`src/rtl/mcu_link.sv`:
```
// ----------------------------------------------------------------------------
// mcu_link -- UART link from the radio to its housekeeping MCU.
//
// Reports level changes on N_EVT asynchronous event inputs as one-byte codes
// and sends a version burst (RADIO_ID followed by FW_VERSION, MSB byte first)
// on request. A boot announcement (version burst, then one current-state byte
// per channel) is sent after every reset. The bytes pass through a small
// inferred-RAM FIFO into an 8N1 serializer.
//
// Optional receiver: define MCU_LINK_RX_EN to build an 8N1 deserialiser on
// uart_rx. A received 8'h3F then also requests a version burst. Without the
// macro, uart_rx is ignored and the rx_* outputs are held at 0.
//
// Ports
//   clk         in   single clock
//   rst         in   synchronous, active-high reset
//   uart_tx     out  serial line to the MCU, idle high
//   uart_rx     in   serial line from the MCU (asynchronous)
//   evt_in      in   [N_EVT] asynchronous event levels, bit 0 is PTT
//   ver_req     in   one-cycle pulse requesting a version burst
//   tx_busy     out  FIFO non-empty or serializer active
//   rx_byte     out  [8] last good received byte
//   rx_valid    out  one-cycle strobe, rx_byte updated
//   rx_frm_err  out  one-cycle strobe, stop bit received as 0
// ----------------------------------------------------------------------------
module mcu_link #(
    parameter int          CLKS_PER_BIT = 6400,
    parameter int          N_EVT        = 1,
    parameter int          FIFO_DEPTH   = 16,
    parameter logic [7:0]  RADIO_ID     = 8'h33,
    parameter logic [63:0] FW_VERSION   = 64'b0
) (
    input  logic             clk,
    input  logic             rst,
    output logic             uart_tx,
    input  logic             uart_rx,
    input  logic [N_EVT-1:0] evt_in,
    input  logic             ver_req,
    output logic             tx_busy,
    output logic [7:0]       rx_byte,
    output logic             rx_valid,
    output logic             rx_frm_err
);

    localparam int          AW       = $clog2(FIFO_DEPTH);
    localparam logic [15:0] BIT_LAST = 16'(CLKS_PER_BIT - 1);

    // ------------------------------------------------------------------
    // Event input synchronisers
    // ------------------------------------------------------------------
    logic [N_EVT-1:0] evt_meta_reg;
    logic [N_EVT-1:0] evt_sync_reg;

    always_ff @(posedge clk) begin
        if (rst) begin
            evt_meta_reg <= '0;
            evt_sync_reg <= '0;
        end else begin
            evt_meta_reg <= evt_in;
            evt_sync_reg <= evt_meta_reg;
        end
    end

    // Code for the current synchronised level of each channel.
    logic [7:0] code_now [N_EVT];

    generate
        for (genvar gi = 0; gi < N_EVT; gi++) begin : g_code
            assign code_now[gi] = evt_sync_reg[gi] ? 8'(8'h24 + 2 * gi)
                                                   : 8'(8'h23 + 2 * gi);
        end
    endgenerate

    // Version burst bytes: RADIO_ID, then FW_VERSION most significant first.
    logic [7:0] ver_byte [9];

    assign ver_byte[0] = RADIO_ID;

    generate
        for (genvar gi = 1; gi < 9; gi++) begin : g_ver
            assign ver_byte[gi] = FW_VERSION[(8 - gi) * 8 +: 8];
        end
    endgenerate

    // ------------------------------------------------------------------
    // Receiver (optional) -- provides the 3F version request source
    // ------------------------------------------------------------------
    logic rx_ver_req;

`ifdef MCU_LINK_RX_EN
    typedef enum logic [1:0] {R_IDLE, R_START, R_DATA, R_STOP} rx_state_t;

    localparam logic [15:0] HALF_LAST = 16'(CLKS_PER_BIT / 2 - 1);

    rx_state_t   rx_state_reg;
    logic        rx_meta_reg;
    logic        rx_sync_reg;
    logic        rx_prev_reg;
    logic [15:0] rx_cnt_reg;
    logic [2:0]  rx_bit_reg;
    logic [7:0]  rx_shift_reg;
    logic [7:0]  rx_byte_reg;
    logic        rx_valid_reg;
    logic        rx_frm_err_reg;

    always_ff @(posedge clk) begin
        if (rst) begin
            rx_state_reg   <= R_IDLE;
            rx_meta_reg    <= 1'b1;
            rx_sync_reg    <= 1'b1;
            rx_prev_reg    <= 1'b1;
            rx_cnt_reg     <= '0;
            rx_bit_reg     <= '0;
            rx_shift_reg   <= '0;
            rx_byte_reg    <= '0;
            rx_valid_reg   <= 1'b0;
            rx_frm_err_reg <= 1'b0;
        end else begin
            rx_meta_reg    <= uart_rx;
            rx_sync_reg    <= rx_meta_reg;
            rx_prev_reg    <= rx_sync_reg;
            rx_valid_reg   <= 1'b0;
            rx_frm_err_reg <= 1'b0;
            case (rx_state_reg)
                R_IDLE: begin
                    if (rx_prev_reg && !rx_sync_reg) begin
                        rx_state_reg <= R_START;
                        rx_cnt_reg   <= '0;
                    end
                end
                R_START: begin
                    // Half a bit in: a line that is high again was a glitch.
                    if (rx_cnt_reg == HALF_LAST) begin
                        rx_cnt_reg   <= '0;
                        rx_bit_reg   <= '0;
                        rx_state_reg <= rx_sync_reg ? R_IDLE : R_DATA;
                    end else begin
                        rx_cnt_reg <= rx_cnt_reg + 16'd1;
                    end
                end
                R_DATA: begin
                    // Counting starts at mid start bit, so every sample is mid-bit.
                    if (rx_cnt_reg == BIT_LAST) begin
                        rx_cnt_reg   <= '0;
                        rx_shift_reg <= {rx_sync_reg, rx_shift_reg[7:1]};
                        if (rx_bit_reg == 3'd7) begin
                            rx_state_reg <= R_STOP;
                        end else begin
                            rx_bit_reg <= rx_bit_reg + 3'd1;
                        end
                    end else begin
                        rx_cnt_reg <= rx_cnt_reg + 16'd1;
                    end
                end
                default: begin
                    if (rx_cnt_reg == BIT_LAST) begin
                        rx_cnt_reg   <= '0;
                        rx_state_reg <= R_IDLE;
                        if (rx_sync_reg) begin
                            rx_byte_reg  <= rx_shift_reg;
                            rx_valid_reg <= 1'b1;
                        end else begin
                            rx_frm_err_reg <= 1'b1;
                        end
                    end else begin
                        rx_cnt_reg <= rx_cnt_reg + 16'd1;
                    end
                end
            endcase
        end
    end

    assign rx_byte    = rx_byte_reg;
    assign rx_valid   = rx_valid_reg;
    assign rx_frm_err = rx_frm_err_reg;
    assign rx_ver_req = rx_valid_reg && (rx_byte_reg == 8'h3F);
`else
    logic unused_uart_rx;

    assign unused_uart_rx = uart_rx;
    assign rx_byte        = 8'h00;
    assign rx_valid       = 1'b0;
    assign rx_frm_err     = 1'b0;
    assign rx_ver_req     = 1'b0;
`endif

    // ------------------------------------------------------------------
    // Producer: boot announcement, version bursts and event codes
    // ------------------------------------------------------------------
    typedef enum logic [1:0] {P_IDLE, P_VER, P_STATE} prod_state_t;

    prod_state_t      prod_state_reg;
    logic [3:0]       idx_reg;
    logic             boot_reg;
    logic             ver_pend_reg;
    logic [N_EVT-1:0] last_rep_reg;
    logic [N_EVT-1:0] pending_reg;
    logic [N_EVT-1:0] last_rep_next;
    logic [N_EVT-1:0] svc_mask;
    logic             svc_any;
    logic [3:0]       svc_idx;
    logic [3:0]       sel_idx;
    logic [7:0]       code_sel;
    logic             ver_take;
    logic             wr_en;
    logic [7:0]       wr_data;
    logic             upd_en;
    logic             full_reg;
    logic             empty_reg;

    // A pending channel is only serviced while its level still differs,
    // so a level that has already returned is never reported.
    assign svc_mask = pending_reg & (evt_sync_reg ^ last_rep_reg);
    assign ver_take = (prod_state_reg == P_IDLE) && ver_pend_reg;

    always_comb begin
        svc_any = |svc_mask;
        svc_idx = '0;
        for (int i = N_EVT - 1; i >= 0; i--) begin
            if (svc_mask[i]) begin
                svc_idx = 4'(i);
            end
        end
    end

    always_comb begin
        sel_idx  = (prod_state_reg == P_STATE) ? idx_reg : svc_idx;
        code_sel = '0;
        for (int i = 0; i < N_EVT; i++) begin
            if (sel_idx == 4'(i)) begin
                code_sel = code_now[i];
            end
        end
    end

    always_comb begin
        wr_en   = 1'b0;
        wr_data = '0;
        upd_en  = 1'b0;
        case (prod_state_reg)
            P_VER: begin
                wr_en   = !full_reg;
                wr_data = ver_byte[idx_reg];
            end
            P_STATE: begin
                wr_en   = !full_reg;
                upd_en  = !full_reg;
                wr_data = code_sel;
            end
            default: begin
                // A pending version request outranks any event.
                if (!ver_pend_reg && svc_any && !full_reg) begin
                    wr_en   = 1'b1;
                    upd_en  = 1'b1;
                    wr_data = code_sel;
                end
            end
        endcase
    end

    always_comb begin
        last_rep_next = last_rep_reg;
        for (int i = 0; i < N_EVT; i++) begin
            if (upd_en && (sel_idx == 4'(i))) begin
                last_rep_next[i] = evt_sync_reg[i];
            end
        end
    end

    always_ff @(posedge clk) begin
        if (rst) begin
            // Reset lands directly in VER so the boot burst starts on the
            // first cycle after release.
            prod_state_reg <= P_VER;
            idx_reg        <= '0;
            boot_reg       <= 1'b1;
            ver_pend_reg   <= 1'b0;
            last_rep_reg   <= '0;
            pending_reg    <= '0;
        end else begin
            last_rep_reg <= last_rep_next;
            pending_reg  <= evt_sync_reg ^ last_rep_next;

            // Requests seen while a version burst is starting or running
            // are folded into that burst.
            if ((prod_state_reg == P_VER) || ver_take) begin
                ver_pend_reg <= 1'b0;
            end else if (ver_req || rx_ver_req) begin
                ver_pend_reg <= 1'b1;
            end

            case (prod_state_reg)
                P_VER: begin
                    if (!full_reg) begin
                        if (idx_reg == 4'd8) begin
                            idx_reg        <= '0;
                            boot_reg       <= 1'b0;
                            prod_state_reg <= boot_reg ? P_STATE : P_IDLE;
                        end else begin
                            idx_reg <= idx_reg + 4'd1;
                        end
                    end
                end
                P_STATE: begin
                    if (!full_reg) begin
                        if (idx_reg == 4'(N_EVT - 1)) begin
                            idx_reg        <= '0;
                            prod_state_reg <= P_IDLE;
                        end else begin
                            idx_reg <= idx_reg + 4'd1;
                        end
                    end
                end
                default: begin
                    if (ver_take) begin
                        idx_reg        <= '0;
                        prod_state_reg <= P_VER;
                    end
                end
            endcase
        end
    end

    // ------------------------------------------------------------------
    // TX byte FIFO: pointers carry one extra wrap bit
    // ------------------------------------------------------------------
    logic [7:0]  mem_reg [FIFO_DEPTH];
    logic [7:0]  rd_data_reg;
    logic [AW:0] wptr_reg;
    logic [AW:0] rptr_reg;
    logic [AW:0] wptr_next;
    logic [AW:0] rptr_next;
    logic        rd_en;

    assign wptr_next = wptr_reg + {{AW{1'b0}}, wr_en};
    assign rptr_next = rptr_reg + {{AW{1'b0}}, rd_en};

    always_ff @(posedge clk) begin
        if (wr_en) begin
            mem_reg[wptr_reg[AW-1:0]] <= wr_data;
        end
    end

    always_ff @(posedge clk) begin
        if (rd_en) begin
            rd_data_reg <= mem_reg[rptr_reg[AW-1:0]];
        end
    end

    // Flags come from the next pointers, so a read and a write in the same
    // cycle leave them consistent.
    always_ff @(posedge clk) begin
        if (rst) begin
            wptr_reg  <= '0;
            rptr_reg  <= '0;
            full_reg  <= 1'b0;
            empty_reg <= 1'b1;
        end else begin
            wptr_reg  <= wptr_next;
            rptr_reg  <= rptr_next;
            full_reg  <= (wptr_next[AW] != rptr_next[AW]) &&
                         (wptr_next[AW-1:0] == rptr_next[AW-1:0]);
            empty_reg <= (wptr_next == rptr_next);
        end
    end

    // ------------------------------------------------------------------
    // 8N1 serializer
    // ------------------------------------------------------------------
    typedef enum logic [1:0] {S_IDLE, S_START, S_DATA, S_STOP} ser_state_t;

    ser_state_t  ser_state_reg;
    logic [15:0] tx_cnt_reg;
    logic [2:0]  tx_bit_reg;
    logic [7:0]  tx_shift_reg;
    logic        uart_tx_reg;
    logic        bit_done;

    assign bit_done = (tx_cnt_reg == BIT_LAST);

    // The next byte is fetched in the last stop-bit cycle so frames run
    // back to back; the read data is only needed at the end of the start bit.
    assign rd_en = !empty_reg &&
                   ((ser_state_reg == S_IDLE) ||
                    ((ser_state_reg == S_STOP) && bit_done));

    always_ff @(posedge clk) begin
        if (rst) begin
            ser_state_reg <= S_IDLE;
            tx_cnt_reg    <= '0;
            tx_bit_reg    <= '0;
            tx_shift_reg  <= '0;
            uart_tx_reg   <= 1'b1;
        end else begin
            case (ser_state_reg)
                S_IDLE: begin
                    if (rd_en) begin
                        ser_state_reg <= S_START;
                        tx_cnt_reg    <= '0;
                        uart_tx_reg   <= 1'b0;
                    end
                end
                S_START: begin
                    if (bit_done) begin
                        ser_state_reg <= S_DATA;
                        tx_cnt_reg    <= '0;
                        tx_bit_reg    <= '0;
                        tx_shift_reg  <= {1'b0, rd_data_reg[7:1]};
                        uart_tx_reg   <= rd_data_reg[0];
                    end else begin
                        tx_cnt_reg <= tx_cnt_reg + 16'd1;
                    end
                end
                S_DATA: begin
                    if (bit_done) begin
                        tx_cnt_reg <= '0;
                        if (tx_bit_reg == 3'd7) begin
                            ser_state_reg <= S_STOP;
                            uart_tx_reg   <= 1'b1;
                        end else begin
                            tx_bit_reg   <= tx_bit_reg + 3'd1;
                            uart_tx_reg  <= tx_shift_reg[0];
                            tx_shift_reg <= {1'b0, tx_shift_reg[7:1]};
                        end
                    end else begin
                        tx_cnt_reg <= tx_cnt_reg + 16'd1;
                    end
                end
                default: begin
                    if (bit_done) begin
                        tx_cnt_reg <= '0;
                        if (rd_en) begin
                            ser_state_reg <= S_START;
                            uart_tx_reg   <= 1'b0;
                        end else begin
                            ser_state_reg <= S_IDLE;
                        end
                    end else begin
                        tx_cnt_reg <= tx_cnt_reg + 16'd1;
                    end
                end
            endcase
        end
    end

    assign uart_tx = uart_tx_reg;
    assign tx_busy = !empty_reg || (ser_state_reg != S_IDLE);

endmodule
```
`config.mk`:
```
export PLATFORM = asap7
export DESIGN_NAME = mcu_link
export DESIGN_NICKNAME = d
export VERILOG_FILES = /design/src/rtl/mcu_link.sv
export SDC_FILE = /design/constraint.sdc
export NUM_CORES = 1
export LEC_CHECK = 0
export ABC_AREA = 1
export BUFFER_PORTS_ARGS = -buffer_cell BUFx2_ASAP7_75t_R
export CORE_UTILIZATION = 40
export CORNER = TC
export CTS_BUF_LIST = BUFx16f_ASAP7_75t_R
export DETAILED_ROUTE_END_ITERATION = 8
export GPL_TIMING_DRIVEN = 0
export SKIP_CTS_REPAIR_TIMING = 1
export SLEW_MARGIN = 5
export SYNTH_ARGS = -nofsm -noshare
export SYNTH_HDL_FRONTEND = slang
export SYNTH_SLANG_ARGS = --single-unit
```
`constraint.sdc`:
```
# times in ps, capacitances in fF
create_clock -name clk -period 415 [get_ports clk]
set_clock_uncertainty 10 [all_clocks]
set_input_delay 83 -clock clk [delete_from_list [all_inputs] [get_ports clk]]
set_output_delay 83 -clock clk [all_outputs]
set_load 2 [all_outputs]
```
==> results.yml, run 1 <==
cts:
  htree_levels: 4
  clock_latency_ps: 63
  numCtsBuffers: 17
  root_buffer: "BUFx16f"
  path_clk_slew_ps: 12
  numClockSinks: 119
  cts_tree: "done"
  clockBufferDepth: 2
place:
  place_hpwl_um: 1290
  gp_congestion: 0.553
  dp_worst_setup_slack_ps: 35.9
  post-place-cells: 867
  place_area_um2: 95.0
  io_buffers: 4
sta:
  period_needed_ps: 401
  rsz0062_at_grt: "false"
  whs_ps: 33.2
  relSlewSlack_pct: 71.7
  hold_viol_final: 0
  period_share_pct: 96.6
  setup_tns_ps: 0
  clock.fmax_ghz: 2.49
  setup_slack_ps: 14.1
  setup_viol: 0
  worst_pin_slew_ps: 90.4
  slew_violations: 0
layout:
  largest_reg_flops: 64
  area_delta_synth_final_pct: 13.0
  layoutNonFillerInstCount: 899
  drive_above_1_share_pct: 26.4
  nNetsFinal: 781
  n_antenna_cell: 0
  final_cell_mix: "DFFHQNx1 (119), AO21x1 (95), INVx1 (92), NOR2x1 (71), NAND2x1 (64)"
  design_area_um2: 103
  final_common_cell: "DFFHQNx1"
  utilization_pct: 46.2
global_routing:
  grt_max_degree: 17
  grtUsageTotal_pct: 7.86
  grt_pass1_vias: 5717
  grt_first_pass_wirelength_um: 2850
  grt_overflow: 0
routing:
  vias: 6145
  wl_m4_um: 109
  wire_per_inst_um: 1.99
  vias_per_cell: 6.84
  routedLengthm2_um: 748
  drc: 0
  wirelength_um: 1790
  firstDrtPassIters: 4
  drtIter0Drc: 87
  wl_m3_um: 887
  final_antenna_net_count: 0
logic_synthesis:
  synthAdderAreaFrac_pct: 0
  synthSimpleGateAreaFrac_pct: 25.0
  ys_warn_count: 1
  syn_area_um2: 91.1
  syn_avg_cell_area_um2: 0.122
  synth_comb_area_leader: "compound AO/OA/AOI/OAI gates"
  syn_inst: 744
  synth_seq_cells: 119
  synth_xor_area_share_pct: 2.13
  synth_cell_types: 35
  ys_seq_area_share_pct: 38.1
  synth_compound_area_share_pct: 26.4
setup_path:
  cp-start-kind: "flip-flop"
  cp.arrival_ps: 308
  path_class: "reg -> out"
  path_cells: "NAND2x2 -> NOR2x2 -> INVx1 -> BUFx2 -> BUFx2"
  end_kind: "output port"
  crit_path_start: "ser_state_reg[0]$_SDFFE_PP0P_"
  crit_top_cell: "BUFx2"
  critical_path_buf_inv_count: 3
  critPathMaxFanout: 10
  cpMaxStageDelayCell: "DFFHQNx1"
  r2r_slack_ps: 41
  path_depth: 5
  r2r-start: "idx_reg[2]$_SDFFE_PP0P_"
  cp-endpoint: "tx_busy"
  path_delay_family: "buffers and inverters"
  reg2reg_to: "mem_reg[10][1]$_DFFE_PP_"
  required_ps: 322
  cpPeakStageDelay_ps: 74
  reg2reg_depth: 7
power_and_ir_drop:
  seqPwrFrac_pct: 30.4
  combPwrFrac_pct: 39.7
  intPower_mw: 1.15
  ir_drop_mv: 6.66
  clkPwrFrac_pct: 29.9
  power_density_mw_per_mm2: 17500
  power_leakage_nw: 94.6
  p_switching_uw: 649
  power_switching_share_pct: 36.1
  fin_total_pwr_mw: 1.80
worst_hold_path:
  hold_class: "in -> reg"
floorplan:
  core_um2: 223
  die_h_um: 17.1
  die_x_um: 17.1
  die-area_um2: 292
  start_util_pct: 40.9
  rows: 55
  io-pin-count: 17
outcome:
  status: "finished, final reports clean"
flow_run:
  drv_cap: 0
==> per-layer routing <==
metal	up-vias	share of wire [%]	global-route usage (%)
M4	34	6.1	2.09
M1	2481	-	-
M2	3380	42	18.2
M5	0	2.5	2.33
M6	0	0	0
M7	-	0	0
M3	250	50	15.7
==> kinds of logic after synthesis <==
kind of cell | Yosys count
AND/OR/NAND/NOR | 239
AO/OA/AOI/OAI | 233
buffers and inverters | 140
flip-flops | 119
XOR/XNOR | 12
other | 1
==> synth_stat cells, drive strengths merged <==
cell | count | area share (%)
OA211 | 21 | 2.7
XOR2 | 11 | 1.9
AND3 | 30 | 2.9
OR3 | 20 | 1.9
AND4 | 1 | 0.11
AO32 | 1 | 0.13
INV | 95 | 4.7
XNOR2 | 1 | 0.19
AOI211 | 2 | 0.38
OAI22 | 3 | 0.48
TIELO | 1 | 0.048
OR2 | 1 | 0.096
NAND2 | 68 | 6.7
AO22 | 2 | 0.29
OA21 | 46 | 5.2
NOR2 | 77 | 7.7
AOI221 | 1 | 0.22
NAND3 | 5 | 1.3
AND5 | 1 | 0.13
AOI21 | 37 | 4.7
AND2 | 31 | 3.0
NOR3 | 5 | 1.0
DFFHQN | 119 | 38
OAI21 | 25 | 3.2
AO21 | 95 | 9.1
BUF | 45 | 3.7
==> worst register-to-register path, stage delays in order, from the launching register on <==
cell      delay, ps
DFFHQNx1         63
AND3x1           38
AND2x2           28
AND3x1           54
NOR2x1           61
BUFx2            60
NAND2x1          22
OA21x2           23
==> final cells by class <==
type / instances / area, um^2
Buffer: 45 / 3.35
Tie cell: 10 / 0.437
Inverter: 95 / 4.26
Clock buffer: 21 / 6.74
Tap cell: 110 / 3.21
Clock inverter: 11 / 1.14
Multi-Input combinational cell: 484 / 48.8
Timing Repair Buffer: 4 / 0.292
Sequential cell: 119 / 34.7
Fill cell: 1086 / 120
==> power groups by stage <==
stage                     Combinational, mW  Clock [mW]  Sequential [mW]
after floorplan                       0.618           0            0.548
after global placement                0.706           0            0.554
after detailed placement              0.711           0            0.555
after CTS                             0.714       0.541            0.547
after global routing                  0.752       0.554            0.552
final                                 0.713       0.538            0.548
==> worst min-delay path by stage <==
stage	from	end	slack, ps	cells after the start
floorplan	evt_meta_reg$_SDFF_PP0_	evt_sync_reg$_SDFF_PP0_	39	1
global placement	evt_meta_reg$_SDFF_PP0_	evt_sync_reg$_SDFF_PP0_	40	1
detailed placement	evt_meta_reg$_SDFF_PP0_	evt_sync_reg$_SDFF_PP0_	40	1
CTS	evt_in	evt_meta_reg$_SDFF_PP0_	32	2
global route	evt_in	evt_meta_reg$_SDFF_PP0_	32	2
finish	evt_in	evt_meta_reg$_SDFF_PP0_	33	2
No activity file was read; power rests on OpenSTA's default activity.
==> inputs of run 2 (changes only) <==
--- a/config.mk
+++ b/config.mk
@@ -7,11 +7,14 @@
 export LEC_CHECK = 0
 export ABC_AREA = 1
 export BUFFER_PORTS_ARGS = -buffer_cell BUFx2_ASAP7_75t_R
+export CELL_PAD_IN_SITES_DETAIL_PLACEMENT = 0
+export CELL_PAD_IN_SITES_GLOBAL_PLACEMENT = 1
 export CORE_UTILIZATION = 40
 export CORNER = TC
 export CTS_BUF_LIST = BUFx16f_ASAP7_75t_R
 export DETAILED_ROUTE_END_ITERATION = 8
 export GPL_TIMING_DRIVEN = 0
+export PLACE_DENSITY_LB_ADDON = 0.1
 export SKIP_CTS_REPAIR_TIMING = 1
 export SLEW_MARGIN = 5
 export SYNTH_ARGS = -nofsm -noshare
==> results.yml, run 2 (synthesized netlist as in run 1, its figures left out) <==
setup_path:
  required_ps: 322
  cp.arrival_ps: 306
  path_delay_family: "buffers and inverters"
  path_depth: 5
  crit_top_cell: "BUFx2"
  cp-start-kind: "flip-flop"
  critical_path_buf_inv_count: 3
  path_cells: "NAND2x2 -> NOR2x2 -> INVx1 -> BUFx2 -> BUFx2"
  end_kind: "output port"
  path_class: "reg -> out"
  critPathMaxFanout: 10
  cpPeakStageDelay_ps: 73
  reg2reg_depth: 7
  cpMaxStageDelayCell: "DFFHQNx1"
routing:
  wirelength_um: 1870
  final_antenna_net_count: 0
  firstDrtPassIters: 3
  vias_per_cell: 6.86
  vias: 6163
  drc: 0
  drtIter0Drc: 98
  wire_per_inst_um: 2.07
cts:
  numCtsBuffers: 17
  htree_levels: 4
  root_buffer: "BUFx16f"
  clockBufferDepth: 2
  clock_latency_ps: 60
  numClockSinks: 119
  cts_tree: "done"
  path_clk_slew_ps: 13
floorplan:
  die-area_um2: 292
  io-pin-count: 17
  core_um2: 223
  rows: 55
  die_h_um: 17.1
  die_x_um: 17.1
  start_util_pct: 40.9
layout:
  largest_reg_flops: 64
  final_cell_mix: "DFFHQNx1 (119), AO21x1 (95), INVx1 (94), NOR2x1 (71), NAND2x1 (64)"
  nNetsFinal: 781
  n_antenna_cell: 0
  final_common_cell: "DFFHQNx1"
  nFillCells: 1160
  multi_input_area_um2: 48.8
  area_delta_synth_final_pct: 11.8
  seq_area_um2: 34.7
  drive_above_1_share_pct: 26.1
  design_area_um2: 102
place:
  io_buffers: 4
  place_area_um2: 95.0
  place_hpwl_um: 1340
  gp_congestion: 0.550
sta:
  hold_viol_final: 0
  slew_violations: 0
  period_share_pct: 96.1
  relSlewSlack_pct: 69.5
  worst_pin_slew_ps: 97.4
  rsz0062_at_grt: "false"
  clock.fmax_ghz: 2.51
  period_needed_ps: 399
  setup_tns_ps: 0
  setup_viol: 0
worst_hold_path:
  hold_path_depth: 2
  hold_class: "in -> reg"
global_routing:
  grt_overflow: 0
  grtUsageTotal_pct: 8.10
  grt_first_pass_wirelength_um: 2920
  grt_max_degree: 17
  grt_pass1_vias: 5631
flow_run:
  drv_cap: 0
power_and_ir_drop:
  ir_drop_mv: 5.47
  power_leakage_nw: 93.1
  power_density_mw_per_mm2: 17100
outcome:
  status: "finished, final reports clean"
[run 2: cell types whose count changed in the layout (fill, tap and decap cells not counted)]
cell / delta
INVx3: +4
INVx6: -2
INVx2: -1
BUFx16f: -3
INVx1: +2
INVx5: +1
CKINVDCx5p33: -1
[run 2: stage by stage]
stage	setup slack (ps)	std cells	util [%]	hold WS (ps)	total power, mW
floorplan	70.9	753	-	38.9	1.17
global placement	34.6	867	42.6	40.3	1.27
detailed placement	34.2	867	42.6	41.2	1.27
CTS	-23.6	899	45.6	31.8	1.75
global route	2.38	899	45.7	30.3	1.81
finish	16.2	899	45.7	34.2	1.75
[run 2: final timing paths]
| kind | from | to | slack [ps] |
|---|---|---|---|
| max | ser_state_reg[0]$_SDFFE_PP0P_ | tx_busy | 16 |
| min | evt_in | evt_meta_reg$_SDFF_PP0_ | 34 |
| max reg2reg | idx_reg[2]$_SDFFE_PP0P_ | mem_reg[12][1]$_DFFE_PP_ | 38 |
| min reg2reg | evt_meta_reg$_SDFF_PP0_ | evt_sync_reg$_SDFF_PP0_ | 41 |
[run 2: metal layers]
layer  global-route usage (%)  wire, um  share of wire (%)
M7                          0         0                  0
M6                          0         0                  0
M5                       1.77        25                1.3
M4                       2.02        99                5.3
M3                       16.2       909                 49
M2                       19.4       831                 45
[run 2: final cells by class]
cell class	instances	share of cell area, %
Buffer	45	3.29
Tap cell	110	3.15
Clock buffer	18	5.67
Clock inverter	14	0.988
Tie cell	10	0.429
Timing Repair Buffer	4	0.286
Inverter	95	4.18
Multi-Input combinational cell	484	47.9
Sequential cell	119	34.1
[run 2: report_power, final]
part / internal [mW] / switching (mW) / leakage, nW
combinational: 0.304 / 0.413 / 56.5
sequential: 0.490 / 0.0582 / 26.3
clock: 0.307 / 0.174 / 10.3
==> inputs of run 3 (changes only) <==
--- a/config.mk
+++ b/config.mk
@@ -14,7 +14,7 @@
 export CTS_BUF_LIST = BUFx16f_ASAP7_75t_R
 export DETAILED_ROUTE_END_ITERATION = 8
 export GPL_TIMING_DRIVEN = 0
-export PLACE_DENSITY_LB_ADDON = 0.1
+export PLACE_DENSITY = 0.79
 export SKIP_CTS_REPAIR_TIMING = 1
 export SLEW_MARGIN = 5
 export SYNTH_ARGS = -nofsm -noshare
==> results.yml, run 3 (synthesized netlist as in run 1, its figures left out) <==
outcome:
  status: "finished, final reports clean"
layout:
  final_common_cell: "DFFHQNx1"
  final_cell_mix: "DFFHQNx1 (119), AO21x1 (95), INVx1 (92), NOR2x1 (71), NAND2x1 (64)"
  largest_reg_flops: 64
  nNetsFinal: 781
  design_area_um2: 101
  area_delta_synth_final_pct: 11.4
  drive_above_1_share_pct: 26.3
  n_antenna_cell: 0
setup_path:
  required_ps: 322
  path_class: "reg -> out"
  cp-start-kind: "flip-flop"
  critPathMaxFanout: 10
  cp.arrival_ps: 302
  end_kind: "output port"
cts:
  htree_levels: 4
  cts_tree: "done"
  clockBufferDepth: 2
  root_buffer: "BUFx16f"
  path_clk_slew_ps: 11
  numCtsBuffers: 17
  clock_latency_ps: 63
  numClockSinks: 119
floorplan:
  die-area_um2: 292
  start_util_pct: 40.9
  rows: 55
  io-pin-count: 17
  core_um2: 223
  die_h_um: 17.1
  die_x_um: 17.1
power_and_ir_drop:
  p_switching_uw: 631
  combPwrFrac_pct: 41.5
  seqPwrFrac_pct: 32.0
  power_switching_share_pct: 36.8
  clkPwrFrac_pct: 26.5
  power_density_mw_per_mm2: 16900
  ir_drop_mv: 5.84
  fin_total_pwr_mw: 1.71
  intPower_mw: 1.08
  power_leakage_nw: 92.4
routing:
  drc: 0
  final_antenna_net_count: 0
  drtIter0Drc: 87
  wire_per_inst_um: 1.95
  wirelength_um: 1750
  vias: 6034
  firstDrtPassIters: 3
  vias_per_cell: 6.72
sta:
  setup_viol: 0
  hold_viol_final: 0
  rsz0062_at_grt: "false"
  period_needed_ps: 395
  clock.fmax_ghz: 2.53
  slew_violations: 0
  worst_pin_slew_ps: 97.9
  relSlewSlack_pct: 69.4
  period_share_pct: 95.2
global_routing:
  grt_pass1_vias: 5562
  grtUsageTotal_pct: 7.70
  grt_overflow: 0
  grt_max_degree: 17
  grt_first_pass_wirelength_um: 2780
flow_run:
  drv_cap: 0
worst_hold_path:
  hold_class: "in -> reg"
place:
  place_area_um2: 95.0
  gp_congestion: 0.556
  place_hpwl_um: 1220
  io_buffers: 4
-- run 3: cell types whose count changed in the layout (fill, tap and decap cells not counted), sizes merged --
| cell | before | now |
|---|---|---|
| BUF | 67 | 66 |
-- run 3: routing by layer --
metal / share of wire (%) / track usage (%) / up-vias / wire [um]
M5: 1.7 / 1.95 / 0 / 29
M1: - / - / 2479 / -
M4: 5.8 / 1.79 / 23 / 102
M3: 48 / 15.1 / 199 / 840
M7: 0 / 0 / - / 0
M2: 45 / 18.7 / 3333 / 779
M6: 0 / 0 / 0 / 0
-- run 3: final cells by class --
| type | instances | area [um^2] |
|---|---|---|
| buffer | 45 | 3.35 |
| clock buffer | 17 | 5.45 |
| clock inverter | 14 | 0.889 |
| fill | 1141 | 121 |
| inverter | 95 | 4.26 |
| multi-input combinational | 484 | 48.8 |
| sequential | 119 | 34.7 |
| tap | 110 | 3.21 |
| tie | 10 | 0.437 |
| timing repair buffer | 4 | 0.292 |
-- run 3: path summary, 6_finish.rpt --
kind,endpoint,depth (start not counted),slack [ps],from
worst min register to register,evt_sync_reg$_SDFF_PP0_,1,40,evt_meta_reg$_SDFF_PP0_
worst max-delay path,tx_busy,5,20,ser_state_reg[0]$_SDFFE_PP0P_
worst min-delay path,evt_meta_reg$_SDFF_PP0_,2,36,evt_in
worst max register to register,mem_reg[14][1]$_DFFE_PP_,7,39,idx_reg[2]$_SDFFE_PP0P_
-- run 3: power groups by stage --
| stage | logic (mW) | clock network [mW] | registers (mW) |
|---|---|---|---|
| detailed placement | 0.706 | 0 | 0.556 |
| global route | 0.748 | 0.471 | 0.553 |
| CTS | 0.709 | 0.457 | 0.548 |
| global placement | 0.705 | 0 | 0.556 |
| floorplan | 0.618 | 0 | 0.548 |
| finish | 0.710 | 0.454 | 0.548 |
-- run 3: per-stage QoR --
| step | std cells | hold WS (ps) | utilization (%) | setup WS (ps) | TNS [ps] |
|---|---|---|---|---|---|
| floorplan | 753 | 38.9 | - | 70.9 | 0 |
| finish | 898 | 35.9 | 45.5 | 19.9 | 0 |
| CTS | 898 | 33.2 | 45.4 | -15.5 | -15.5 |
| detailed placement | 867 | 40.6 | 42.6 | 37.6 | 0 |
| global placement | 867 | 39.8 | 42.6 | 37.1 | 0 |
| global route | 898 | 32.4 | 45.5 | 5.52 | 0 |
-- run 3: worst max-delay path, stage by stage, from the launching register on --
cell and delay (ps):
DFFHQNx1 73, NAND2x2 41, NOR2x2 29, INVx1 25, BUFx2 42, BUFx2 31
